**src/rtl/mdc_if.sv**
```systemverilog
// mdc_if -- control/status bundle for the multi-digit counter (mdc).
//
// Build option: MDC_LOAD_EN adds the parallel-load strobe and data.
//
// Signals:
//   mdc_clr  synchronous clear of count and overflow flag
//   mdc_en   count enable
//   mdc_dn   direction (0 = up, 1 = down)
//   mdc_sel  digit mode (1 = BCD mod-10, 0 = binary mod-16)
//   mdc_ld   parallel load strobe        (MDC_LOAD_EN only)
//   mdc_d    parallel load value         (MDC_LOAD_EN only)
//   mdc_q    registered count, digit k in bits [4k+3:4k]
//   mdc_co   one-cycle wrap pulse out of the top digit
//   mdc_ovf  sticky wrap flag
//
// Modports: master drives the controls and observes the count,
//           slave is the counter itself.
interface mdc_if #(
    parameter int DIGITS = 4
);
    logic                  mdc_clr;
    logic                  mdc_en;
    logic                  mdc_dn;
    logic                  mdc_sel;
`ifdef MDC_LOAD_EN
    logic                  mdc_ld;
    logic [4*DIGITS-1:0]   mdc_d;
`endif
    logic [4*DIGITS-1:0]   mdc_q;
    logic                  mdc_co;
    logic                  mdc_ovf;

`ifdef MDC_LOAD_EN
    modport master (
        output mdc_clr, mdc_en, mdc_dn, mdc_sel, mdc_ld, mdc_d,
        input  mdc_q, mdc_co, mdc_ovf
    );
    modport slave (
        input  mdc_clr, mdc_en, mdc_dn, mdc_sel, mdc_ld, mdc_d,
        output mdc_q, mdc_co, mdc_ovf
    );
`else
    modport master (
        output mdc_clr, mdc_en, mdc_dn, mdc_sel,
        input  mdc_q, mdc_co, mdc_ovf
    );
    modport slave (
        input  mdc_clr, mdc_en, mdc_dn, mdc_sel,
        output mdc_q, mdc_co, mdc_ovf
    );
`endif
endinterface

```
**src/rtl/mdc.sv**
```systemverilog
// mdc -- cascaded multi-digit up/down counter, each 4-bit digit counting
// either mod-10 (BCD) or mod-16 (binary). All digits update in the same
// edge (ripple-free carry chain evaluated combinationally).
//
// Build option: MDC_LOAD_EN enables the parallel load path (mdc_ld/mdc_d).
//
// Ports:
//   mdc_clk  sole clock, rising edge
//   mdc_rst  asynchronous active-high reset (clears count and flags)
//   bus      mdc_if.slave: clr/en/dn/sel[/ld/d] in, q/co/ovf out
//
// Edge priority: clear, load, count, hold.
module mdc #(
    parameter int DIGITS = 4
) (
    input  logic   mdc_clk,
    input  logic   mdc_rst,
    mdc_if.slave   bus
);
    localparam int W = 4 * DIGITS;

    logic [W-1:0] q;
    logic         co;
    logic         ovf;

    logic [W-1:0] nxt;
    logic [3:0]   dig;
    logic [3:0]   nd;
    logic         wrap;
    logic         chain;

    // One-count step of the whole register. chain enters digit k high only
    // when every lower digit wrapped this cycle; what leaves the top digit
    // is the carry/borrow out of the counter.
    always_comb begin
        nxt   = q;
        dig   = '0;
        nd    = '0;
        wrap  = 1'b0;
        chain = 1'b1;
        for (int unsigned k = 0; k < DIGITS; k++) begin
            dig  = q[4*k +: 4];
            nd   = dig;
            wrap = 1'b0;
            if (chain) begin
                if (!bus.mdc_dn) begin
                    // BCD: 9 and the invalid codes 10..15 all roll to 0.
                    wrap = bus.mdc_sel ? (dig >= 4'd9) : (dig == 4'hF);
                    nd   = wrap ? 4'd0 : dig + 4'd1;
                end else if (bus.mdc_sel && dig > 4'd9) begin
                    // Invalid BCD code going down snaps to 9, no borrow.
                    nd   = 4'd9;
                    wrap = 1'b0;
                end else begin
                    wrap = (dig == 4'd0);
                    nd   = wrap ? (bus.mdc_sel ? 4'd9 : 4'hF) : dig - 4'd1;
                end
                nxt[4*k +: 4] = nd;
            end
            chain = chain & wrap;
        end
    end

    always_ff @(posedge mdc_clk or posedge mdc_rst) begin
        if (mdc_rst) begin
            q   <= '0;
            co  <= 1'b0;
            ovf <= 1'b0;
        end else if (bus.mdc_clr) begin
            q   <= '0;
            co  <= 1'b0;
            ovf <= 1'b0;
`ifdef MDC_LOAD_EN
        end else if (bus.mdc_ld) begin
            q   <= bus.mdc_d;
            co  <= 1'b0;
`endif
        end else if (bus.mdc_en) begin
            q   <= nxt;
            co  <= chain;
            if (chain) begin
                ovf <= 1'b1;
            end
        end else begin
            co  <= 1'b0;
        end
    end

    assign bus.mdc_q   = q;
    assign bus.mdc_co  = co;
    assign bus.mdc_ovf = ovf;

endmodule

```
**src/flat_wrapper.sv**
```systemverilog
// flat-port wrapper written by rule: the top's interface ports become plain ports
module mdc_flat 
#(
    parameter int DIGITS = 4
)
  (mdc_clk, mdc_rst, bus_mdc_clr, bus_mdc_en, bus_mdc_dn, bus_mdc_sel, bus_mdc_q, bus_mdc_co, bus_mdc_ovf);
  mdc_if #(.DIGITS(DIGITS)) bus_i ();
  input  logic mdc_clk;
  input  logic mdc_rst;
  input wire logic [$bits(bus_i.mdc_clr)-1:0] bus_mdc_clr;
  input wire logic [$bits(bus_i.mdc_en)-1:0] bus_mdc_en;
  input wire logic [$bits(bus_i.mdc_dn)-1:0] bus_mdc_dn;
  input wire logic [$bits(bus_i.mdc_sel)-1:0] bus_mdc_sel;
  output wire logic [$bits(bus_i.mdc_q)-1:0] bus_mdc_q;
  output wire logic [$bits(bus_i.mdc_co)-1:0] bus_mdc_co;
  output wire logic [$bits(bus_i.mdc_ovf)-1:0] bus_mdc_ovf;
  assign bus_i.mdc_clr = bus_mdc_clr;
  assign bus_i.mdc_en = bus_mdc_en;
  assign bus_i.mdc_dn = bus_mdc_dn;
  assign bus_i.mdc_sel = bus_mdc_sel;
  assign bus_mdc_q = bus_i.mdc_q;
  assign bus_mdc_co = bus_i.mdc_co;
  assign bus_mdc_ovf = bus_i.mdc_ovf;
  mdc #(.DIGITS(DIGITS)) u_core (.mdc_clk(mdc_clk), .mdc_rst(mdc_rst), .bus(bus_i));
endmodule
```
**config.mk**
```make
export PLATFORM = ihp-sg13g2
export DESIGN_NAME = mdc_flat
export DESIGN_NICKNAME = d
export VERILOG_FILES = /design/src/rtl/mdc_if.sv /design/src/rtl/mdc.sv /design/src/flat_wrapper.sv
export SDC_FILE = /design/constraint.sdc
export NUM_CORES = 1
export LEC_CHECK = 0
export BUFFER_PORTS_ARGS = -buffer_cell sg13g2_buf_4
export CORE_ASPECT_RATIO = 1.2
export CORE_MARGIN = 30
export CORE_UTILIZATION = 25
export DETAILED_ROUTE_END_ITERATION = 10
export PLACE_DENSITY_LB_ADDON = 0.1
export SLEW_MARGIN = 20
export SYNTH_ARGS = -nofsm -noshare
export SYNTH_HDL_FRONTEND = slang
export SYNTH_SLANG_ARGS = --single-unit
```
**constraint.sdc**
```tcl
create_clock -name mdc_clk -period 1.2 [get_ports mdc_clk]
set_input_delay 0.06 -clock mdc_clk [delete_from_list [all_inputs] [get_ports mdc_clk]]
set_output_delay 0.06 -clock mdc_clk [all_outputs]
set_load 0.05 [all_outputs]
```
# Word-level counts from Yosys, hierarchy flattened
# Index checks and enable logic that the tools add are counted.
# W data, S select, Z words.
dict set report word_totals {
  register_bits 18
  wordCells 88
}
dict set report op_classes {
  n_addsub 8
  order_cmp 8
  n_eq_ne 4
  mux 42
  bitwise 3
  n_reduce_logical 17
}
# cell count
set ops {}
lappend ops {{$mux W4} 19}
lappend ops {{$mux W16} 2}
lappend ops {{$mux W1} 20}
lappend ops {{$add A4 B1 Y4 const B} 4}
lappend ops {{$eq A4 B4 Y1 const B} 4}
lappend ops {{$ge A4 B4 Y1 const B} 4}
lappend ops {{$gt A4 B4 Y1 const B} 4}
lappend ops {{$logic_not A4 Y1} 4}
lappend ops {{$sub A4 B1 Y4 const B} 4}
lappend ops {{$reduce_bool A2 Y1} 5}
lappend ops {{$reduce_and A2 Y1} 4}
lappend ops {{$logic_and A1 B1 Y1} 4}
lappend ops {{$and A1 B1 Y1} 3}
lappend ops {{$mux W3} 1}

# Depth between registers and ports, before layout
# Gate-level depths: netlist (run 1).
dict set report depth {
  word_depth 13
  depth_mapped 8
  ltp_nobuf 5
}

# Worst setup path after synthesis (run 1)
# Ideal clock, no wire load.
dict set report synth_timing {
  path_type {register -> register}
  start {register u_core.q[2] (netlist: u_core.bus.mdc_q[2])}
  end {register u_core.q[11] (netlist: u_core.bus.mdc_q[11])}
  arrival_ns 1.187
  required_ns 1.062
  slack_ns -0.125
  stages_incl_launch_ff 9
  synth_period_minus_slack_ns 1.325
  cell_sequence {dfrbpq_1 buf_8 or2_1 buf_4 a221oi_1 nand2b_2 buf_8 nor2_2 a221oi_1}
}
dict set report synth_via {
  elab_chain_cells 8
  elab_cells_between_ends 12
  classes_between {order compare (2); eq/ne (1); mux (4); bitwise (1); reduce/logical (4)}
}
# item line
set synth_rtl {}
lappend synth_rtl {{start, declared} mdc.sv:22} ;# logic [W-1:0] q;
lappend synth_rtl {{start signal, assigned} mdc.sv:79} ;# q <= nxt;
lappend synth_rtl {{$gt A4 B4 Y1} mdc.sv:50} ;# end else if (bus.mdc_sel && dig > 4'd9) begin
lappend synth_rtl {{$logic_and A1 B1 Y1} mdc.sv:50}
lappend synth_rtl {{$mux W1} mdc.sv:50}
lappend synth_rtl {{$mux W1 (*)} mdc.sv:46} ;# if (!bus.mdc_dn) begin
lappend synth_rtl {{$mux W1} mdc.sv:45} ;# if (chain) begin
lappend synth_rtl {{$and A1 B1 Y1 (*)} mdc.sv:60} ;# chain = chain & wrap;
lappend synth_rtl {{$reduce_bool A2 Y1 (no source line) (*)} -}
lappend synth_rtl {{$reduce_and A2 Y1 (no source line) (*)} -}
# Mark *: on every way between the ends. The rest lies on a longest branch, timed or not.
# A chain may end at the register's enable or synchronous reset.

# Worst setup path in the final report (run 1)
dict set report layout_timing {
  start {register u_core.q[0] (netlist: u_core.bus.mdc_q[0])}
  end {register u_core.q[15] (netlist: u_core.bus.mdc_q[15])}
}
dict set report layout_via {
  elab_chain_cells 10
  elab_cells_between_ends 14
  classes_between {order compare (2); eq/ne (1); mux (5); bitwise (2); reduce/logical (4)}
}
# item line
set layout_rtl {}
lappend layout_rtl {{$gt A4 B4 Y1} mdc.sv:50}
lappend layout_rtl {{$logic_and A1 B1 Y1} mdc.sv:50}
lappend layout_rtl {{$mux W1} mdc.sv:50}
lappend layout_rtl {{$mux W1 (*)} mdc.sv:46}
lappend layout_rtl {{$mux W1} mdc.sv:45}
lappend layout_rtl {{$and A1 B1 Y1 (*)} mdc.sv:60}
lappend layout_rtl {{$mux W1} mdc.sv:45}
lappend layout_rtl {{$and A1 B1 Y1 (*)} mdc.sv:60}
lappend layout_rtl {{$reduce_bool A2 Y1 (no source line) (*)} -}
lappend layout_rtl {{$reduce_and A2 Y1 (no source line) (*)} -}
# Marked as above.

==> flow_metrics.env, run 1 <==
export IMPL_cts_root_buf="buf_4"
export IMPL_dpl_hpwl_mm=6.64
export IMPL_clock_path_buffers=2
export IMPL_setup_viol=2
export IMPL_firstDrtPassIters=4
export IMPL_yosys_area_top_type="dfrbpq_1"
export IMPL_wl_metal4_um=195
export IMPL_yosysUniqueCellTypes=32
export IMPL_use_metal2_pct=10.2
export IMPL_max_freq_mhz=831
export IMPL_wl_metal2_mm=4.70
export IMPL_crit_path_max_incr_delay_ns=0.19
export IMPL_synth_mux_area_fraction_pct=1.13
export IMPL_area_growth_pct=20.5
export IMPL_htreeDepth=2
export IMPL_rsz0062_at_grt="true"
export IMPL_clkTransAtPathRegs_ns=0.04
export IMPL_vdd_drop_max_v=0.00645
export IMPL_powerDensity_nw_per_um2=435
export IMPL_grt_pass1_vias=1968
export IMPL_synth_flop_cell="dfrbpq_1"
export IMPL_synthTopCellsByArea="dfrbpq_1, o21ai_1, buf_8"
export IMPL_hold_buffers=0
export IMPL_cp_top_family="simple AND/OR/NAND/NOR gates"
export IMPL_grt_use_metal3_pct=5.63
export IMPL_syn_nets=258
export IMPL_synth_xor_area_share_pct=1.36
export IMPL_yosys_area_share_simple_pct=33.8
export IMPL_synth_top_area_share_pct=27.6
export IMPL_num_io_pins=24
export IMPL_synth_area_um2=3200
export IMPL_r2r_start="u_core.bus.mdc_q[0]"
export IMPL_fillers=886
export IMPL_cp_end_kind="flop"
export IMPL_drtAntennaViolNets=0
export IMPL_grt_pass1_wl_mm=12.9
export IMPL_critPathKind="reg2reg"
export IMPL_worstPathMaxFanout=6
export IMPL_r2r_cells=8
export IMPL_drc=0
export IMPL_synth_comb_area_leader="simple AND/OR/NAND/NOR gates"
export IMPL_stdcell_count=324
export IMPL_die_y_um=184
export IMPL_io_buffers=23
export IMPL_status="complete, but fails checks"
export IMPL_track_usage_pct=3.84
export IMPL_hold_class="in2reg"
export IMPL_well_tap_count=0
export IMPL_wire_per_inst_um=25.8
export IMPL_die_x_um=163
export IMPL_synth_compound_area_share_pct=23.0
export IMPL_postLayoutCoreUtil_pct=31.0
export IMPL_grt_start_max_net_pins=9
export IMPL_diodes=0
export IMPL_seq_power_share_pct=52.1
export IMPL_viasPerCell=6.05
export IMPL_placeableCoreArea_um2=12400
export IMPL_max_slew_margin_pct=90.7
export IMPL_violations="negative setup slack"
export IMPL_dp_cells=308
export IMPL_post_dp_cell_area_um2=3690
export IMPL_layout_common_cells="buf_1, o21ai_1, buf_4, nand2_1, inv_1"
export IMPL_critPathLaunch="u_core.bus.mdc_q[0]"
export IMPL_clkSinkCount=18
export IMPL_nNetsFinal=329
export IMPL_comb_power_share_pct=28.4
export IMPL_wl_mm=8.35
export IMPL_p_clk_share_pct=19.5
export IMPL_cp_arrival_ns=1.28
export IMPL_drt_iter0_markers=99
export IMPL_rows=32
export IMPL_finalInstanceArea_um2=3850
export IMPL_cts_buffers=5
export IMPL_p_sw_share_pct=27.4
export IMPL_metal4_usage_pct=0
export IMPL_p_leak_nw=546
export IMPL_clock_latency_ns=0.19
export IMPL_skew_ns=0.00590
export IMPL_finalHoldViolCount=0
export IMPL_postSynthAreaPerCell_um2=12.7
export IMPL_dp_slack_ns=-0.0203
export IMPL_synthCells=252
export IMPL_post_route_period_util_pct=100
export IMPL_drive_gt1_share_pct=17.0
export IMPL_drv_fanout=0
export IMPL_p_switching_mw=0.458
export IMPL_start_util_pct=25.7
export IMPL_die_area_um2=30000
export IMPL_worst_slack_ns=-0.00374
export IMPL_finalPower_mw=1.68
export IMPL_power_internal_mw=1.22
export IMPL_via_count=1961
export IMPL_cp_cell_sequence="buf_1 -> and2_1 -> a221oi_1 -> buf_2 -> nand2b_2 -> buf_8 -> nor4_1 -> a21o_1"
export IMPL_worst_path_stages=8
export IMPL_antenna_found_initial=0
export IMPL_place_gp_congestion=0.472
export IMPL_regArea_um2=893
export IMPL_wl_metal3_mm=3.46
export IMPL_crit_buf_inv=3
export IMPL_ys_ff_latch=18
export IMPL_cap_violations=0
export IMPL_cp_start_kind="flop"
export IMPL_cts_tree="done"
export IMPL_slew_viol_final=0
export IMPL_multi_input_comb_area_um2=1910
export IMPL_r2r_setup_slack_ns=-0.004
export IMPL_grt_overflow=0
export IMPL_ys_seq_area_share_pct=27.6
export IMPL_grt_busiest_layer="Metal2"
export IMPL_fin_crit_ns=1.20
export IMPL_worst_pin_slew_ns=0.234
export IMPL_yosysWarnings=1
export IMPL_required_ns=1.28
export IMPL_r2r_end="u_core.bus.mdc_q[15]"
export IMPL_layout_commonest_cell="buf_1"
export IMPL_cp_endpoint="u_core.bus.mdc_q[15]"
export IMPL_slowest_stage="dfrbpq_2"
## area by class of cell
class	instances	area share (%)
repair buffers	88	22.8
flip-flops and latches	18	23.2
inverters	16	2.26
clock inverters	2	0.282
multi-input cells	194	49.4
clock buffers	6	2.07
## cells in the mapped netlist (2+ instances only)
master	instances
buf_8	9
or2_1	6
nor4_1	6
nand2b_1	6
nor2_1	16
inv_1	16
nand2_1	20
and3_1	2
xor2_1	2
nor3_1	8
a22oi_1	2
mux2_1	2
and2_1	10
a21oi_1	18
nor2b_1	9
a21oi_2	2
dfrbpq_1	18
o21ai_1	32
a221oi_1	9
nand4_1	10
nand3_1	16
buf_2	3
a21o_1	8
nand3b_1	4
buf_1	11
## power groups by stage
| stage | sequential [mW] | combinational (mW) | clock (mW) |
|---|---|---|---|
| detailed placement | 0.884 | 0.470 | 0 |
| floorplan | 0.929 | 0.292 | 0 |
| finish | 0.872 | 0.477 | 0.327 |
| global route | 0.876 | 0.525 | 0.361 |
| global placement | 0.884 | 0.479 | 0 |
| CTS | 0.873 | 0.477 | 0.339 |
## worst register-to-register path: cells and delay by family (launching register included)
kind | cells | stage delay [ns]
AOI/OAI and AO/OA | 2 | 0.18
buffers and inverters | 3 | 0.33
and+or+nand+nor | 3 | 0.40
DFF | 1 | 0.19
## through the flow
step | TNS (ns) | hold slack, ns
floorplan | -0.106 | 0.255
global placement | -0.00807 | 0.297
detailed placement | -0.0289 | 0.298
CTS | -0.0621 | 0.0972
global route | -0.476 | 0.0933
finish | -0.00583 | 0.106
## timing repair
item,in CTS,in global routing
pin swaps,3,6
hold endpoints to repair,0,0
gates resized for setup,1,3
setup buffers,3,5
endpoints found under the setup margin,9,14
## kinds of logic after synthesis
group                  count (synthesis)
AO/OA/AOI/OAI                         71
XOR/XNOR                               3
AND/OR/NAND/NOR                      118
buffers and inverters                 40
multiplexers                           2
flip-flops                            18
## state kept, by name, summed over array words and instances, names as in the netlist
name                cells
u_core.bus.mdc_q       16
u_core.bus.mdc_co       1
u_core.bus.mdc_ovf      1
## worst min path at each step
stage                  startpoint  cells after the start                  end  slack, ns
2_1_floorplan         bus_mdc_clr                      3  u_core.bus.mdc_q[5]       0.26
3_3_place_gp   u_core.bus.mdc_ovf                      2   u_core.bus.mdc_ovf       0.30
3_5_place_dp           bus_mdc_en                      3  u_core.bus.mdc_q[0]       0.30
4_1_cts                bus_mdc_en                      3  u_core.bus.mdc_q[0]        0.1
5_1_grt                bus_mdc_en                      3  u_core.bus.mdc_q[0]       0.09
6_report               bus_mdc_en                      3  u_core.bus.mdc_q[0]       0.11
## per-layer routing
layer	share of wire (%)	vias up
Metal1	-	1041
Metal2	56	884
Metal3	41	36
Metal4	2.3	0
Metal5	0	-
No activity file was read; power rests on OpenSTA's default activity.
==> run 2: changes to the inputs <==
Settings changed: REMOVE_ABC_BUFFERS set to 1.
==> run 2 against run 1 <==
The run now ends clean. Critical path depth fell by 2. Clock power fell by 6%. Clock skew fell by 0.0045 ns. Sequential cell count did not move. Fmax rose by 4.0%.
==> flow_metrics.env, run 2 (same netlist as run 1, synthesis figures left out) <==
export IMPL_regArea_um2=887
export IMPL_worstPathMaxFanout=7
export IMPL_worst_pin_slew_ns=0.257
export IMPL_drv_fanout=0
export IMPL_powerDensity_nw_per_um2=436
export IMPL_die_area_um2=30000
export IMPL_multi_input_comb_area_um2=1920
export IMPL_cts_tree="done"
export IMPL_drt_iter0_markers=88
export IMPL_slew_viol_final=0
export IMPL_drive_gt1_share_pct=16.9
export IMPL_via_count=1953
export IMPL_fillers=909
export IMPL_viasPerCell=6.24
export IMPL_cp_arrival_ns=1.22
export IMPL_status="complete, no violations"
export IMPL_placeableCoreArea_um2=12400
export IMPL_nNetsFinal=319
export IMPL_max_slew_margin_pct=89.8
export IMPL_wire_per_inst_um=26.3
export IMPL_io_buffers=23
export IMPL_clock_path_buffers=2
export IMPL_cts_root_buf="buf_4"
export IMPL_p_leak_nw=543
export IMPL_dp_cells=299
export IMPL_clkTransAtPathRegs_ns=0.04
export IMPL_wl_metal4_um=246
export IMPL_rsz0062_at_grt="true"
export IMPL_cp_start_kind="flop"
export IMPL_stdcell_count=313
export IMPL_track_usage_pct=3.82
export IMPL_dpl_hpwl_mm=6.55
export IMPL_clock_latency_ns=0.19
export IMPL_critPathKind="reg2reg"
export IMPL_wl_metal3_mm=3.37
export IMPL_layout_common_cells="buf_1, o21ai_1, buf_4, nand2_1"
export IMPL_diodes=0
export IMPL_post_route_period_util_pct=96.4
export IMPL_cap_violations=0
export IMPL_clkSinkCount=18
export IMPL_hold_class="in2reg"
export IMPL_layout_commonest_cell="buf_1"
export IMPL_postLayoutCoreUtil_pct=30.6
export IMPL_fin_crit_ns=1.16
export IMPL_antenna_found_initial=0
export IMPL_grt_pass1_wl_mm=13.1
export IMPL_rows=32
export IMPL_required_ns=1.26
export IMPL_place_gp_congestion=0.487
export IMPL_well_tap_count=0
export IMPL_grt_pass1_vias=1984
export IMPL_skew_ns=0.00145
export IMPL_firstDrtPassIters=4
export IMPL_drtAntennaViolNets=0
export IMPL_tns_ns=0
export IMPL_grt_overflow=0
export IMPL_largest_register_ffs=16
export IMPL_area_growth_pct=18.8
export IMPL_drc=0
export IMPL_max_freq_mhz=864
export IMPL_cp_end_kind="flop"
export IMPL_grt_start_max_net_pins=9
export IMPL_wl_metal2_mm=4.63
export IMPL_die_y_um=184
export IMPL_die_x_um=163
export IMPL_num_io_pins=24
export IMPL_finalHoldViolCount=0
export IMPL_cts_buffers=5
export IMPL_htreeDepth=2
export IMPL_start_util_pct=25.7
export IMPL_vdd_drop_max_v=0.00416
export IMPL_wl_mm=8.24
export IMPL_setup_viol=0
## run 2: cell count changes in the layout (fill, tap and decap cells not counted), sizes merged
cell,delta
buf,-11
## run 2: where the power goes
| group | switching [mW] | total, mW | internal, mW |
|---|---|---|---|
| combinational | 0.283 | 0.476 | 0.194 |
| clock | 0.150 | 0.308 | 0.158 |
| sequential | 0.0202 | 0.872 | 0.852 |
| total | 0.452 | 1.66 | 1.20 |
## run 2: path summary, 6_finish.rpt
check / from / end / slack, ns / depth (start not counted)
setup / recovery: u_core.bus.mdc_q[1] / u_core.bus.mdc_ovf / 0.04 / 6
setup reg to reg: u_core.bus.mdc_q[1] / u_core.bus.mdc_ovf / 0.04 / 6
hold reg to reg: u_core.bus.mdc_ovf / u_core.bus.mdc_ovf / 0.30 / 2
max in group asynchronous: mdc_rst / u_core.bus.mdc_q[1] / 0.77 / 3
hold / removal: bus_mdc_clr / u_core.bus.mdc_ovf / 0.03 / 2
min in group asynchronous: mdc_rst / u_core.bus.mdc_q[12] / 0.11 / 2
## run 2: worst max-delay path: stages, from the launching register on
cell and delay, ns:
dfrbpq_2 0.20, or4_2 0.26, a21oi_2 0.08, nor2b_2 0.14, buf_8 0.10, nand4_1 0.16, a21oi_1 0.09
## run 2: what timing repair did
action,in CTS,in global routing
setup endpoints to repair,1,12
resized for setup,1,7
hold buffers,0,0
pin swaps,0,10
setup buffers,0,7
## run 2: layer usage
layer	global-route usage [%]	share of wire, %	vias to the layer above
Metal1	-	-	1024
Metal2	9.95	56	889
Metal3	5.77	41	40
Metal4	0	3.0	0
Metal5	0	0	-
## run 2: cell type report
cell class / instances / share of cell area, %
Clock buffer: 5 / 1.91
Sequential cell: 18 / 23.4
Multi-Input combinational cell: 194 / 50.6
Timing Repair Buffer: 78 / 21.5
Inverter: 16 / 2.29
Clock inverter: 2 / 0.287
## run 2: through the flow
stage / setup slack (ns) / hold slack (ns) / power, mW / instance area, um^2
2_1_floorplan: -0.131 / 0.113 / 1.14 / 2860
3_3_place_gp: 0.0376 / 0.216 / 1.35 / 3630
3_5_place_dp: -0.0106 / 0.218 / 1.35 / 3630
4_1_cts: 0.0121 / 0.00834 / 1.67 / 3710
5_1_grt: -0.0172 / 0.00619 / 1.75 / 3800
6_report: 0.0429 / 0.0260 / 1.66 / 3800
==> run 3: changes to the inputs <==
Clock period 1.2 ns to 0.95 ns, I/O delays scaled along.
==> run 3 against run 2 <==
The flow now finishes with violations (negative setup slack). Utilization grew 3.4 points. Clock skew is 0.0041 ns higher. Cell count grew 15%. Power grew 30%. Global-route usage rose by 0.22 points.
==> flow_metrics.env, run 3 (same netlist as run 1, synthesis figures left out) <==
export IMPL_layout_commonest_cell="buf_1"
export IMPL_max_slew_margin_pct=89.7
export IMPL_viasPerCell=5.84
export IMPL_post_dp_cell_area_um2=3980
export IMPL_cts_root_buf="buf_4"
export IMPL_dpl_hpwl_mm=6.92
export IMPL_die_area_um2=30000
export IMPL_required_ns=1.00
export IMPL_hold_class="in2reg"
export IMPL_diodes=0
export IMPL_hold_buffers=0
export IMPL_clkTransAtPathRegs_ns=0.04
export IMPL_powerDensity_nw_per_um2=511
export IMPL_max_freq_mhz=894
export IMPL_violations="negative setup slack"
export IMPL_worst_pin_slew_ns=0.259
export IMPL_clkSinkCount=18
export IMPL_via_count=2108
export IMPL_finalInstanceArea_um2=4220
export IMPL_area_growth_pct=32.0
export IMPL_die_y_um=184
export IMPL_clock_latency_ns=0.19
export IMPL_wire_per_inst_um=23.6
export IMPL_finalPower_mw=2.16
export IMPL_io_buffers=23
export IMPL_cp_start_kind="flop"
export IMPL_num_io_pins=24
export IMPL_grt_start_max_net_pins=9
export IMPL_drv_fanout=0
export IMPL_placeableCoreArea_um2=12400
export IMPL_clock_path_buffers=2
export IMPL_start_util_pct=25.7
export IMPL_die_x_um=163
export IMPL_cap_violations=0
export IMPL_p_leak_nw=527
export IMPL_track_usage_pct=4.04
export IMPL_dp_cells=347
export IMPL_well_tap_count=0
export IMPL_multi_input_comb_area_um2=1930
export IMPL_htreeDepth=2
export IMPL_grt_overflow=0
export IMPL_drtAntennaViolNets=0
export IMPL_wl_mm=8.53
export IMPL_worstPathMaxFanout=4
export IMPL_worst_slack_ns=-0.169
export IMPL_cp_arrival_ns=1.17
export IMPL_post_route_period_util_pct=118
export IMPL_largest_register_ffs=16
export IMPL_drt_iter0_markers=145
export IMPL_regArea_um2=889
export IMPL_fin_crit_ns=1.12
export IMPL_postLayoutCoreUtil_pct=34.0
export IMPL_cp_end_kind="flop"
export IMPL_status="complete, but fails checks"
export IMPL_dp_slack_ns=-0.224
export IMPL_antenna_found_initial=0
export IMPL_vdd_drop_max_v=0.00507
export IMPL_drive_gt1_share_pct=18.6
export IMPL_rsz0062_at_grt="true"
export IMPL_place_gp_congestion=0.485
export IMPL_finalHoldViolCount=0
export IMPL_tns_ns=-2.12
export IMPL_nNetsFinal=367
export IMPL_skew_ns=0.00552
export IMPL_drc=0
export IMPL_cts_buffers=5
export IMPL_hold_ws_ns=0.0348
export IMPL_cts_tree="done"
export IMPL_critPathKind="reg2reg"
export IMPL_fillers=874
export IMPL_stdcell_count=361
export IMPL_slew_viol_final=0
export IMPL_firstDrtPassIters=4
export IMPL_layout_common_cells="buf_1, o21ai_1, buf_4, nand2_1"
export IMPL_setup_viol=15
export IMPL_rows=32
export IMPL_grt_pass1_vias=2202
export IMPL_grt_pass1_wl_mm=14.0
## run 3: cell types whose count changed in the layout (fill, tap and decap cells not counted)
cell / before / now
buf_1: 43 / 79
buf_8: 4 / 7
dfrbpq_2: 3 / 4
nor2b_1: 8 / 9
buf_2: 7 / 16
nor3_2: 0 / 1
nor2b_2: 2 / 1
nand2_2: 0 / 1
nand2_1: 20 / 19
dfrbpq_1: 15 / 14
nor3_1: 8 / 7
## run 3: path summary, 6_finish.rpt
check	from	to	slack, ns	cells after the start
worst max-delay path	u_core.bus.mdc_q[3]	u_core.bus.mdc_q[11]	-0.17	6
worst min-delay path	bus_mdc_clr	u_core.bus.mdc_q[0]	0.03	2
worst max register to register	u_core.bus.mdc_q[3]	u_core.bus.mdc_q[11]	-0.17	6
worst min register to register	u_core.bus.mdc_ovf	u_core.bus.mdc_ovf	0.30	2
max in group asynchronous	mdc_rst	u_core.bus.mdc_q[0]	0.49	3
min in group asynchronous	mdc_rst	u_core.bus.mdc_q[12]	0.12	2
## run 3: final cells by class
class,instances,area share [%]
Timing Repair Buffer,126,29.2
Clock buffer,5,1.72
Clock inverter,2,0.258
Multi-Input combinational cell,194,45.7
Sequential cell,18,21.1
Inverter,16,2.06
## run 3: report_power, final
part | switching [mW] | internal, mW
clock network | 0.194 | 0.200
logic | 0.371 | 0.291
registers | 0.0224 | 1.08
total | 0.588 | 1.57
## run 3: worst max-delay path: stages (launching register included)
cell and delay [ns]:
dfrbpq_2 0.20, or4_2 0.26, a21oi_2 0.09, nor2b_2 0.14
buf_2 0.10, nand3_1 0.07, a221oi_1 0.13
## run 3: repair_timing
action                     in CTS  in global routing
gates resized for setup        11                 11
pin swaps                       6                 11
setup buffers                   5                  3
setup endpoints to repair      17                 17
## run 3: metal layers
layer | GRT usage, % | routed length [um]
Metal3 | 6.18 | 3590
Metal5 | 0 | 0
Metal4 | 0 | 167
Metal2 | 10.4 | 4780
